==> src/rtl/pmem_arbiter_pkg.sv <==
// Shared types for the I/D cache line-port arbiter: FSM state encoding and
// requester identifiers used by the round-robin tie-break.
package arb_types;

  typedef enum logic [1:0] {
    IDLE,
    SERVE_I,
    SERVE_D
  } arb_state_t;

  localparam logic REQ_I = 1'b0;
  localparam logic REQ_D = 1'b1;

endpackage

==> src/rtl/pmem_arbiter.sv <==
// Arbitrates the single memory line port between the I-cache (read-only) and
// the D-cache (read / write-back). One transaction at a time, round-robin on ties.
module pmem_arbiter
  import arb_types::*;
#(
  parameter int LINE_WIDTH = 256,
  parameter int ADDR_WIDTH = 32
) (
  input  logic                  clk,
  input  logic                  rst,

  input  logic                  i_pmem_read,
  input  logic [ADDR_WIDTH-1:0] i_pmem_address,
  output logic [LINE_WIDTH-1:0] i_pmem_rdata,
  output logic                  i_pmem_resp,

  input  logic                  d_pmem_read,
  input  logic                  d_pmem_write,
  input  logic [ADDR_WIDTH-1:0] d_pmem_address,
  input  logic [LINE_WIDTH-1:0] d_pmem_wdata,
  output logic [LINE_WIDTH-1:0] d_pmem_rdata,
  output logic                  d_pmem_resp,

  output logic                  mem_read,
  output logic                  mem_write,
  output logic [ADDR_WIDTH-1:0] mem_address,
  output logic [LINE_WIDTH-1:0] mem_wdata,
  input  logic [LINE_WIDTH-1:0] mem_rdata,
  input  logic                  mem_resp
);

  arb_state_t            state_q, state_d;
  logic                  last_grant_q, last_grant_d;
  logic [ADDR_WIDTH-1:0] addr_q, addr_d;
  logic [LINE_WIDTH-1:0] wdata_q, wdata_d;
  logic                  write_q, write_d;

  logic i_req, d_req, winner;

  // On a tie the requester that was not served last wins.
  function automatic logic pick_winner(input logic i_r, input logic d_r, input logic last);
    if (i_r && d_r) return ~last;
    return d_r ? REQ_D : REQ_I;
  endfunction

  assign i_req  = i_pmem_read;
  assign d_req  = d_pmem_read | d_pmem_write;
  assign winner = pick_winner(i_req, d_req, last_grant_q);

  always_comb begin
    state_d      = state_q;
    last_grant_d = last_grant_q;
    addr_d       = addr_q;
    wdata_d      = wdata_q;
    write_d      = write_q;
    mem_read     = 1'b0;
    mem_write    = 1'b0;
    i_pmem_resp  = 1'b0;
    d_pmem_resp  = 1'b0;

    unique case (state_q)
      IDLE: begin
        if (i_req || d_req) begin
          last_grant_d = winner;
          if (winner == REQ_D) begin
            addr_d  = d_pmem_address;
            wdata_d = d_pmem_wdata;
            // A simultaneous read+write from the D-cache is treated as a write.
            write_d = d_pmem_write;
            state_d = SERVE_D;
          end else begin
            addr_d  = i_pmem_address;
            write_d = 1'b0;
            state_d = SERVE_I;
          end
        end
      end
      SERVE_I: begin
        mem_read  = ~write_q;
        mem_write = write_q;
        if (mem_resp) begin
          i_pmem_resp = 1'b1;
          state_d     = IDLE;
        end
      end
      SERVE_D: begin
        mem_read  = ~write_q;
        mem_write = write_q;
        if (mem_resp) begin
          d_pmem_resp = 1'b1;
          state_d     = IDLE;
        end
      end
      default: state_d = IDLE;
    endcase
  end

  always_ff @(posedge clk or negedge rst) begin
    if (!rst) begin
      state_q      <= IDLE;
      last_grant_q <= REQ_I;
      addr_q       <= '0;
      wdata_q      <= '0;
      write_q      <= 1'b0;
    end else begin
      state_q      <= state_d;
      last_grant_q <= last_grant_d;
      addr_q       <= addr_d;
      wdata_q      <= wdata_d;
      write_q      <= write_d;
    end
  end

  assign mem_address  = addr_q;
  assign mem_wdata    = wdata_q;
  // Read data is broadcast; only the owner's resp qualifies it.
  assign i_pmem_rdata = mem_rdata;
  assign d_pmem_rdata = mem_rdata;

endmodule

==> config.mk <==
export PLATFORM = ihp-sg13g2
export DESIGN_NAME = pmem_arbiter
export DESIGN_NICKNAME = d
export VERILOG_FILES = /design/src/rtl/pmem_arbiter_pkg.sv /design/src/rtl/pmem_arbiter.sv
export SDC_FILE = /design/constraint.sdc
export NUM_CORES = 1
export LEC_CHECK = 0
export BUFFER_PORTS_ARGS = -buffer_cell sg13g2_buf_2
export CORE_AREA = 18 18 453 456
export DETAILED_ROUTE_END_ITERATION = 8
export DIE_AREA = 0 0 471 474
export GPL_ROUTABILITY_DRIVEN = 0
export PLACE_DENSITY = 0.43
export REMOVE_ABC_BUFFERS = 1
export SYNTH_ARGS = -nofsm -noshare
export SYNTH_HDL_FRONTEND = slang
export SYNTH_SLANG_ARGS = --single-unit
==> constraint.sdc <==
create_clock -name clk -period 2.16 [get_ports clk]
set_clock_uncertainty 0.2 [all_clocks]
set_input_delay 0.216 -clock clk [delete_from_list [all_inputs] [get_ports clk]]
set_output_delay 0.216 -clock clk [all_outputs]
set_load 0.05 [all_outputs]
==> flow_summary.json, run 1 <==
{
  "nWellTaps": 0,
  "pin_count": 1386,
  "grt_max_degree": 9,
  "std_cell_rows": 115,
  "die-area_sq_mm": 0.223,
  "rsz0062_at_grt": "no",
  "hp-class": "in -> reg",
  "synth_comb_area_leader": "multiplexers",
  "synth_mux_area_share_pct": 23.6,
  "first_pass_iters": 5,
  "viasPerCell": 6.85,
  "cts_htree_levels": 3,
  "core_area_sq_mm": 0.189,
  "syn_area_per_cell_sq_um": 20.9,
  "worst_setup_path_end_kind": "flip-flop",
  "ctsResizeCount": 0,
  "period_needed_ns": 2.17,
  "clock_sinks": 292,
  "detailroute.via_count": 11900,
  "status": "finished with violations",
  "cts-root-buf": "buf_16",
  "total_leakage_power_nw": 9970,
  "max_cap_violations": 0,
  "dp_hpwl_microns": 235000,
  "grt_pass1_vias": 12400,
  "synth-main-ff-cell": "dfrbpq_1",
  "ys_seq_area_share_pct": 57.7,
  "fp.dieH_microns": 474,
  "slew_violations": 0,
  "violations": "negative setup slack",
  "max_slew_margin_pct": 82.3,
  "fin_ws_ns": -0.0132,
  "synthXorXnorAreaFrac_pct": 0.0585,
  "cp.required_ns": 2.12,
  "clock_latency_ns": 0.28,
  "drcViolationCount": 0,
  "whs_path_depth": 3,
  "clock_path_buffers": 3,
  "wl_per_cell_microns": 149,
  "ys_seq_elements": 292,
  "syn_area_sq_mm": 0.0248,
  "drive_above_1_share_pct": 39.4,
  "tightest_slew_ns": 0.444,
  "layout_common_cells": "buf_2, mux2_1, dlygate4sd3_1",
  "path_clk_slew_ns": 0.02,
  "fin_crit_sh_pct": 101,
  "ir_drop_mv": 7.77,
  "synth_simple_gate_area_share_pct": 0.534,
  "grtUsageTotal_pct": 14.5,
  "yosysUniqueCellTypes": 18,
  "grt_pass1_wl_microns": 290000,
  "syn2layout_area_growth_pct": 37.9,
  "num-nets-final": 2308,
  "finalSetupViolCount": 2,
  "wirelength_metal2_microns": 97900,
  "drv_fanout": 0,
  "syn_inst": 1186,
  "dr_wl_metal4_microns": 19500,
  "antenna_found_initial": 30,
  "die_w_microns": 471,
  "reg2reg_depth": 7,
  "cp.arrival_ns": 2.14,
  "ant_nets": 0,
  "dr_wl_metal3_microns": 113000,
  "utilization_pct": 18.1,
  "cts_inserted_buffers": 46,
  "finalWirelength_microns": 258000,
  "power.density_mw_per_mm2": 869,
  "whs_ns": 0.0495,
  "synth_compound_area_share_pct": 0.110,
  "cts_tree": "done",
  "start_kind": "primary input",
  "critPathKind": "in -> reg",
  "crit_fanout": 8,
  "final_common_cell": "buf_2",
  "start_util_pct": 13.1,
  "drt_iter0_drc": 1055,
  "grt.overflow.total": 0,
  "fmax_ghz": 0.460,
  "io_buffers": 617,
  "hold_viol": 0,
  "synth_warnings": 1
}
-- per-layer routing --
metal / part of all wire [%] / vias up / global-route usage, %
Metal5: 11 / - / 5.81
Metal4: 7.5 / 467 / 4.66
Metal1: - / 4763 / -
Metal2: 38 / 6030 / 24.7
Metal3: 44 / 616 / 22.7
-- critical path: stages --
cell           delay, ns
dlygate4sd3_1       0.36
buf_2               0.10
nor2_2              0.07
nand2b_1            0.13
buf_1               0.23
buf_1               0.29
mux2_1              0.23
dlygate4sd3_1       0.39
mux2_1              0.12
-- cell type report --
type                       count  area [sq um]
clock buffer                  49          2220
sequential                   292         14300
clock inverter                 3          18.1
fill                       13300        155000
antenna                        4          21.8
inverter                       2          10.9
timing repair buffer        1043         11600
multi-input combinational    341          6020
-- timing repair --
action	CTS	global route
endpoints found under the hold margin	290	18
hold buffers	286	25
setup buffers	0	0
endpoints found under the setup margin	0	0
-- state kept, by name, summed over array words and instances, names as in the netlist --
name and cells:
last_grant_q 1, mem_address 32, mem_wdata 256, state_q 2
write_q 1
-- per-stage QoR --
stage | TNS (ns) | worst slack (ns) | cells | cell area (sq um) | power [mW]
floorplan | -886.85 | -3.40 | 635 | 20300 | 19.6
global placement | 0 | 0.256 | 1367 | 26900 | 24.4
detailed placement | 0 | 0.259 | 1367 | 26900 | 24.4
CTS | 0 | 0.135 | 1705 | 33800 | 29.9
global route | 0 | 0.00489 | 1734 | 34200 | 30.8
finish | -0.0222 | -0.0132 | 1734 | 34200 | 29.7
-- cell usage after synthesis (all sizes together) (2+ instances only) --
library cell | count | area share [%]
nand2 | 2 | 0.059
nor2 | 4 | 0.13
mux2 | 322 | 24
buf | 551 | 18
nor3 | 2 | 0.073
and2 | 3 | 0.11
inv | 2 | 0.044
o21ai | 3 | 0.11
dfrbpq | 292 | 58
-- final timing paths --
path                                         start         endpoint  slack [ns]
worst min-delay path            d_pmem_address[18]  mem_address[18]        0.05
worst min register to register       mem_wdata[58]    mem_wdata[58]        0.11
worst max register to register        last_grant_q  mem_address[31]        0.16
min in group asynchronous                      rst   mem_wdata[217]        0.33
max in group asynchronous                      rst   mem_wdata[246]        0.71
worst max-delay path                  d_pmem_write  mem_address[31]       -0.01
-- power by group --
part,total [mW],switching (mW),internal [mW]
clock,5.09,1.78,3.31
sequential,12.3,1.15,11.1
combinational,12.4,7.90,4.45
-- cell families after synthesis --
kind of cell / after synthesis
AOI/OAI and AO/OA: 3
xor gates and xnor gates: 1
buffers and inverters: 553
DFF: 292
muxes: 322
and+or+nand+nor: 15
No activity file was read; power rests on OpenSTA's default activity.
==> run 2, diff against run 1 <==
--- a/config.mk
+++ b/config.mk
@@ -6,9 +6,9 @@
 export NUM_CORES = 1
 export LEC_CHECK = 0
 export BUFFER_PORTS_ARGS = -buffer_cell sg13g2_buf_2
-export CORE_AREA = 18 18 453 456
+export CORE_AREA = 18 18 456 459
 export DETAILED_ROUTE_END_ITERATION = 8
-export DIE_AREA = 0 0 471 474
+export DIE_AREA = 0 0 474 477
 export GPL_ROUTABILITY_DRIVEN = 0
 export PLACE_DENSITY = 0.43
 export REMOVE_ABC_BUFFERS = 1
==> constraint.sdc (replaced) <==
create_clock -name clk -period 2.1 [get_ports clk]
set_clock_uncertainty 0.2 [all_clocks]
set_input_delay 0.21 -clock clk [delete_from_list [all_inputs] [get_ports clk]]
set_output_delay 0.21 -clock clk [all_outputs]
set_load 0.005 [all_outputs]
==> run 2 against run 1 <==
Compared with the run above: the flow now finishes without violations; sequential power is essentially flat; cell area grew 0.17%; global-route usage shrank 0.33 points; largest power group is now registers; die area grew 1.3%; via count shrank 0.16%; clock-buffer cell count is the same; largest cell class unchanged; cell count grew 0.12%; clock power grew 3%; total power shrank 13%.
==> flow_summary.json, run 2 (same netlist as run 1, synthesis figures left out) <==
{
  "fin_ws_ns": 0.0211,
  "dr_wl_metal3_microns": 114000,
  "pin_count": 1386,
  "grt_pass1_vias": 12300,
  "drcViolationCount": 0,
  "crit_fanout": 8,
  "cts_setup_buffers": 0,
  "fillers": 13500,
  "start_kind": "primary input",
  "largest_reg_flops": 256,
  "hp-class": "in -> reg",
  "nWellTaps": 0,
  "cts_tree": "done",
  "crit_family": "buffers and inverters",
  "fmax_ghz": 0.481,
  "die-area_sq_mm": 0.226,
  "rsz0062_at_grt": "no",
  "num-nets-final": 2314,
  "drv_fanout": 0,
  "final_common_cell": "buf_2",
  "fp.dieH_microns": 477,
  "syn2layout_area_growth_pct": 38.1,
  "grt_pass1_wl_microns": 288000,
  "total_leakage_power_nw": 10200,
  "hold_viol": 0,
  "ctsHoldBuffers": 285,
  "path_clk_slew_ns": 0.02,
  "drt_iter0_drc": 1299,
  "grt_max_degree": 9,
  "clock_sinks": 292,
  "dr_wl_metal4_microns": 20100,
  "cts_htree_levels": 3,
  "fin_area_sq_mm": 0.0343,
  "clock_latency_ns": 0.28,
  "layout_common_cells": "buf_2, mux2_1, dlygate4sd3_1",
  "critPathKind": "in -> reg",
  "viasPerCell": 6.83,
  "cts_inserted_buffers": 46,
  "ant_nets": 0,
  "max_cap_violations": 0,
  "io_buffers": 617,
  "drive_above_1_share_pct": 39.5,
  "slew_violations": 0,
  "cp_slowest_cell": "dlygate4sd3_1",
  "std_cell_rows": 116,
  "cp.required_ns": 2.06,
  "cts-root-buf": "buf_16",
  "antenna_found_initial": 17,
  "place_ws_ns": 0.277,
  "detailroute.via_count": 11900,
  "highest_layer": "Metal5",
  "fin_crit_sh_pct": 99.0,
  "start_util_pct": 12.9,
  "tightest_slew_ns": 0.286,
  "die_w_microns": 474,
  "first_pass_iters": 5,
  "core_area_sq_mm": 0.192,
  "max_slew_margin_pct": 88.6,
  "power.density_mw_per_mm2": 754,
  "wl_per_cell_microns": 148,
  "grt.overflow.total": 0,
  "ir_drop_mv": 5.08,
  "finalWirelength_microns": 257000,
  "whs_ns": 0.0493,
  "cp.arrival_ns": 2.04,
  "finalSetupViolCount": 0,
  "max_stage_delay_ns": 0.39,
  "status": "finished clean",
  "ctsResizeCount": 0,
  "path_cells": "dlygate4sd3_1 > buf_2 > nor2_2 > nand2b_1 > buf_1 > buf_1 > mux2_1 > dlygate4sd3_1 > mux2_1",
  "dp_hpwl_microns": 234000,
  "clock_path_buffers": 3,
  "period_needed_ns": 2.08,
  "worst_setup_path_end_kind": "flip-flop",
  "dpl-instance-area_sq_mm": 0.0269,
  "wirelength_metal2_microns": 95400,
  "cp_num_buf_inv": 5,
  "grtUsageTotal_pct": 14.2
}
run 2: final cells by class:
class | instances | area, sq um | share of cell area, %
clock buffers | 49 | 2220 | 6.49
flip-flops and latches | 292 | 14300 | 41.8
repair buffers | 1049 | 11700 | 34.1
multi-input cells | 341 | 6020 | 17.6
clock inverters | 1 | 10.9 | 0.0318
inverters | 2 | 10.9 | 0.0318
diodes | 2 | 10.9 | 0.0318
run 2: layer usage:
| metal | up-vias | track usage [%] |
|---|---|---|
| Metal1 | 4771 | - |
| Metal2 | 6052 | 23.7 |
| Metal3 | 658 | 22.8 |
| Metal4 | 376 | 4.58 |
| Metal5 | - | 5.53 |
run 2: power breakdown:
group / switching [mW] / internal, mW
logic: 3.49 / 4.48
clock network: 1.82 / 3.40
registers: 1.19 / 11.4
run 2: worst paths after layout:
kind	start	endpoint	slack, ns	cells past startpoint
setup / recovery	d_pmem_write	mem_address[2]	0.02	9
hold / removal	d_pmem_address[12]	mem_address[12]	0.05	3
setup reg to reg	last_grant_q	mem_address[2]	0.21	7
hold reg to reg	mem_wdata[103]	mem_wdata[103]	0.11	1
max in group asynchronous	rst	mem_wdata[139]	0.66	5
min in group asynchronous	rst	mem_wdata[53]	0.36	2
run 2: per-stage QoR:
| step | setup TNS [ns] | util, % | std cells | power, mW |
|---|---|---|---|---|
| 2_1_floorplan | -902.71 | - | 635 | 15.6 |
| 3_3_place_gp | 0 | 14.0 | 1366 | 20.4 |
| 3_5_place_dp | 0 | 14.0 | 1369 | 20.4 |
| 4_1_cts | 0 | 17.6 | 1704 | 26.1 |
| 5_1_grt | 0 | 17.8 | 1734 | 27.0 |
| 6_report | 0 | 17.8 | 1736 | 25.8 |
run 2: worst min-delay path, stage by stage:
cell and delay [ns]:
buf_2 0.05, mux2_1 0.11, mux2_1 0.10
==> run 3, diff against run 2 <==
--- a/config.mk
+++ b/config.mk
@@ -10,6 +10,7 @@
 export DETAILED_ROUTE_END_ITERATION = 8
 export DIE_AREA = 0 0 474 477
 export GPL_ROUTABILITY_DRIVEN = 0
+export GPL_TIMING_DRIVEN = 0
 export PLACE_DENSITY = 0.43
 export REMOVE_ABC_BUFFERS = 1
 export SYNTH_ARGS = -nofsm -noshare
==> constraint.sdc (replaced) <==
create_clock -name clk -period 2.1 [get_ports clk]
set_clock_uncertainty 0.2 [all_clocks]
set_input_delay 0.315 -clock clk [delete_from_list [all_inputs] [get_ports clk]]
set_output_delay 0.315 -clock clk [all_outputs]
set_load 0.005 [all_outputs]
==> run 3 against run 2 <==
Compared with the run above: register-to-register slack got worse by 0.07 ns; routed wire length grew 1.6%; first-iteration DRC count increased by 21%; via count grew 0.52%; cell area decreased by 3.8%; clock-buffer cell count rose by 1; critical path depth rose by 2; total power increased by 2.7%; hold slack about the same.
==> flow_summary.json, run 3 (same netlist as run 1, synthesis figures left out) <==
{
  "status": "finished clean",
  "whs_ns": 0.0497,
  "worst_setup_path_end_kind": "flip-flop",
  "grt_pass1_vias": 12300,
  "p_total_mw": 26.5,
  "hold_viol": 0,
  "io_buffers": 617,
  "fp.dieH_microns": 477,
  "die-area_sq_mm": 0.226,
  "path_cells": "nand2_1 > nand2b_1 > buf_4 > or3_2 > buf_4 > buf_2 > buf_4 > buf_4 > buf_4 > buf_4 > mux2_1",
  "num-nets-final": 2224,
  "finalWirelength_microns": 261000,
  "slew_violations": 0,
  "start_kind": "flip-flop",
  "pin_count": 1386,
  "max_cap_violations": 0,
  "hp-class": "in -> reg",
  "clock_path_buffers": 3,
  "clock_latency_ns": 0.28,
  "cp.arrival_ns": 1.92,
  "fin_area_sq_mm": 0.0329,
  "p_sw_share_pct": 27.2,
  "drt_iter0_drc": 1578,
  "cts_tree": "done",
  "utilization_pct": 17.2,
  "p_comb_share_pct": 32.7,
  "die_w_microns": 474,
  "clock_sinks": 292,
  "cp_slowest_cell": "dfrbpq_1",
  "dp_cells": 1357,
  "fmax_ghz": 0.511,
  "seqPwrFrac_pct": 47.0,
  "cp.required_ns": 2.06,
  "place_ws_ns": -1.07,
  "crit_path_frequent_cell": "buf_4",
  "drv_fanout": 0,
  "tightest_slew_ns": 0.336,
  "dr_wl_metal4_microns": 21300,
  "diodes": 0,
  "critPathKind": "reg -> reg",
  "nWellTaps": 0,
  "path_clk_slew_ns": 0.03,
  "ir_drop_mv": 10.1,
  "dp_hpwl_microns": 236000,
  "syn2layout_area_growth_pct": 32.9,
  "rsz0062_at_grt": "no",
  "cts-root-buf": "buf_16",
  "detailroute.via_count": 11900,
  "dpl-instance-area_sq_mm": 0.0267,
  "final_common_cell": "buf_2",
  "fin_crit_sh_pct": 93.3,
  "highest_layer": "Metal5",
  "tns_ns": 0,
  "period_needed_ns": 1.96,
  "antenna_found_initial": 4,
  "intPower_mw": 19.3,
  "dr_wl_metal3_microns": 117000,
  "first_pass_iters": 9,
  "clkPwrFrac_pct": 20.2,
  "grt_max_degree": 9,
  "wl_per_cell_microns": 159,
  "std_cell_rows": 116,
  "grt_pass1_wl_microns": 292000,
  "ant_nets": 0,
  "drive_above_1_share_pct": 42.4,
  "max_stage_delay_ns": 0.21,
  "layout_common_cells": "buf_2, mux2_1, dfrbpq_1",
  "crit_fanout": 8,
  "grt.overflow.total": 0,
  "max_slew_margin_pct": 86.6,
  "viasPerCell": 7.25,
  "power_switching_mw": 7.22,
  "start_util_pct": 12.9,
  "cts_inserted_buffers": 46,
  "power.density_mw_per_mm2": 805,
  "cts_htree_levels": 3,
  "grtUsageTotal_pct": 14.4,
  "fin_ws_ns": 0.142,
  "drcViolationCount": 0,
  "total_leakage_power_nw": 10200,
  "core_area_sq_mm": 0.192,
  "fillers": 13600,
  "fin_cells": 1645,
  "finalSetupViolCount": 0,
  "wirelength_metal2_microns": 95300,
  "largest_reg_flops": 256
}
[run 3: final cells by class]
class | count | area (sq um) | area share, %
clock buffer | 50 | 2250 | 6.82
inverter | 2 | 10.9 | 0.0330
timing repair buffer | 959 | 10400 | 31.4
multi-input combinational | 341 | 6020 | 18.3
clock inverter | 1 | 5.44 | 0.0165
sequential | 292 | 14300 | 43.4
[run 3: repair_timing]
action | in CTS | in global routing
pin swaps | 1 | 1
resized for setup | 39 | 5
hold buffers | 235 | 1
setup buffers | 1 | 0
endpoints found under the setup margin | 227 | 63
endpoints found under the hold margin | 235 | 1
[run 3: routing by layer]
metal   vias up  GRT usage [%]
Metal1     4585              -
Metal2     6145           23.6
Metal3      654           23.3
Metal4      535           5.04
Metal5        -           5.54
[run 3: worst paths after layout]
path,slack (ns),to,cells after the start,start
max in group asynchronous,0.32,mem_wdata[121],6,rst
worst max register to register,0.14,mem_wdata[182],11,last_grant_q
min in group asynchronous,0.46,mem_address[31],3,rst
worst max-delay path,0.14,mem_wdata[182],11,last_grant_q
worst min register to register,0.11,mem_wdata[162],1,mem_wdata[162]
worst min-delay path,0.05,mem_wdata[91],2,d_pmem_wdata[91]
[run 3: worst max-delay path, delay by kind of cell (launching register included)]
kind          cells  cell delay, ns
simple gates      3            0.29
buf+inv           7            0.97
flops             1            0.21
mux               1            0.17
[run 3: power by group through the flow]
stage	combinational (mW)	sequential (mW)	clock, mW
after detailed placement	8.74	12.4	0
after CTS	9.09	12.5	5.41
after global placement	6.84	10.8	0
after floorplan	3.73	11.9	0
after global routing	9.55	12.7	5.64
final	8.68	12.5	5.37
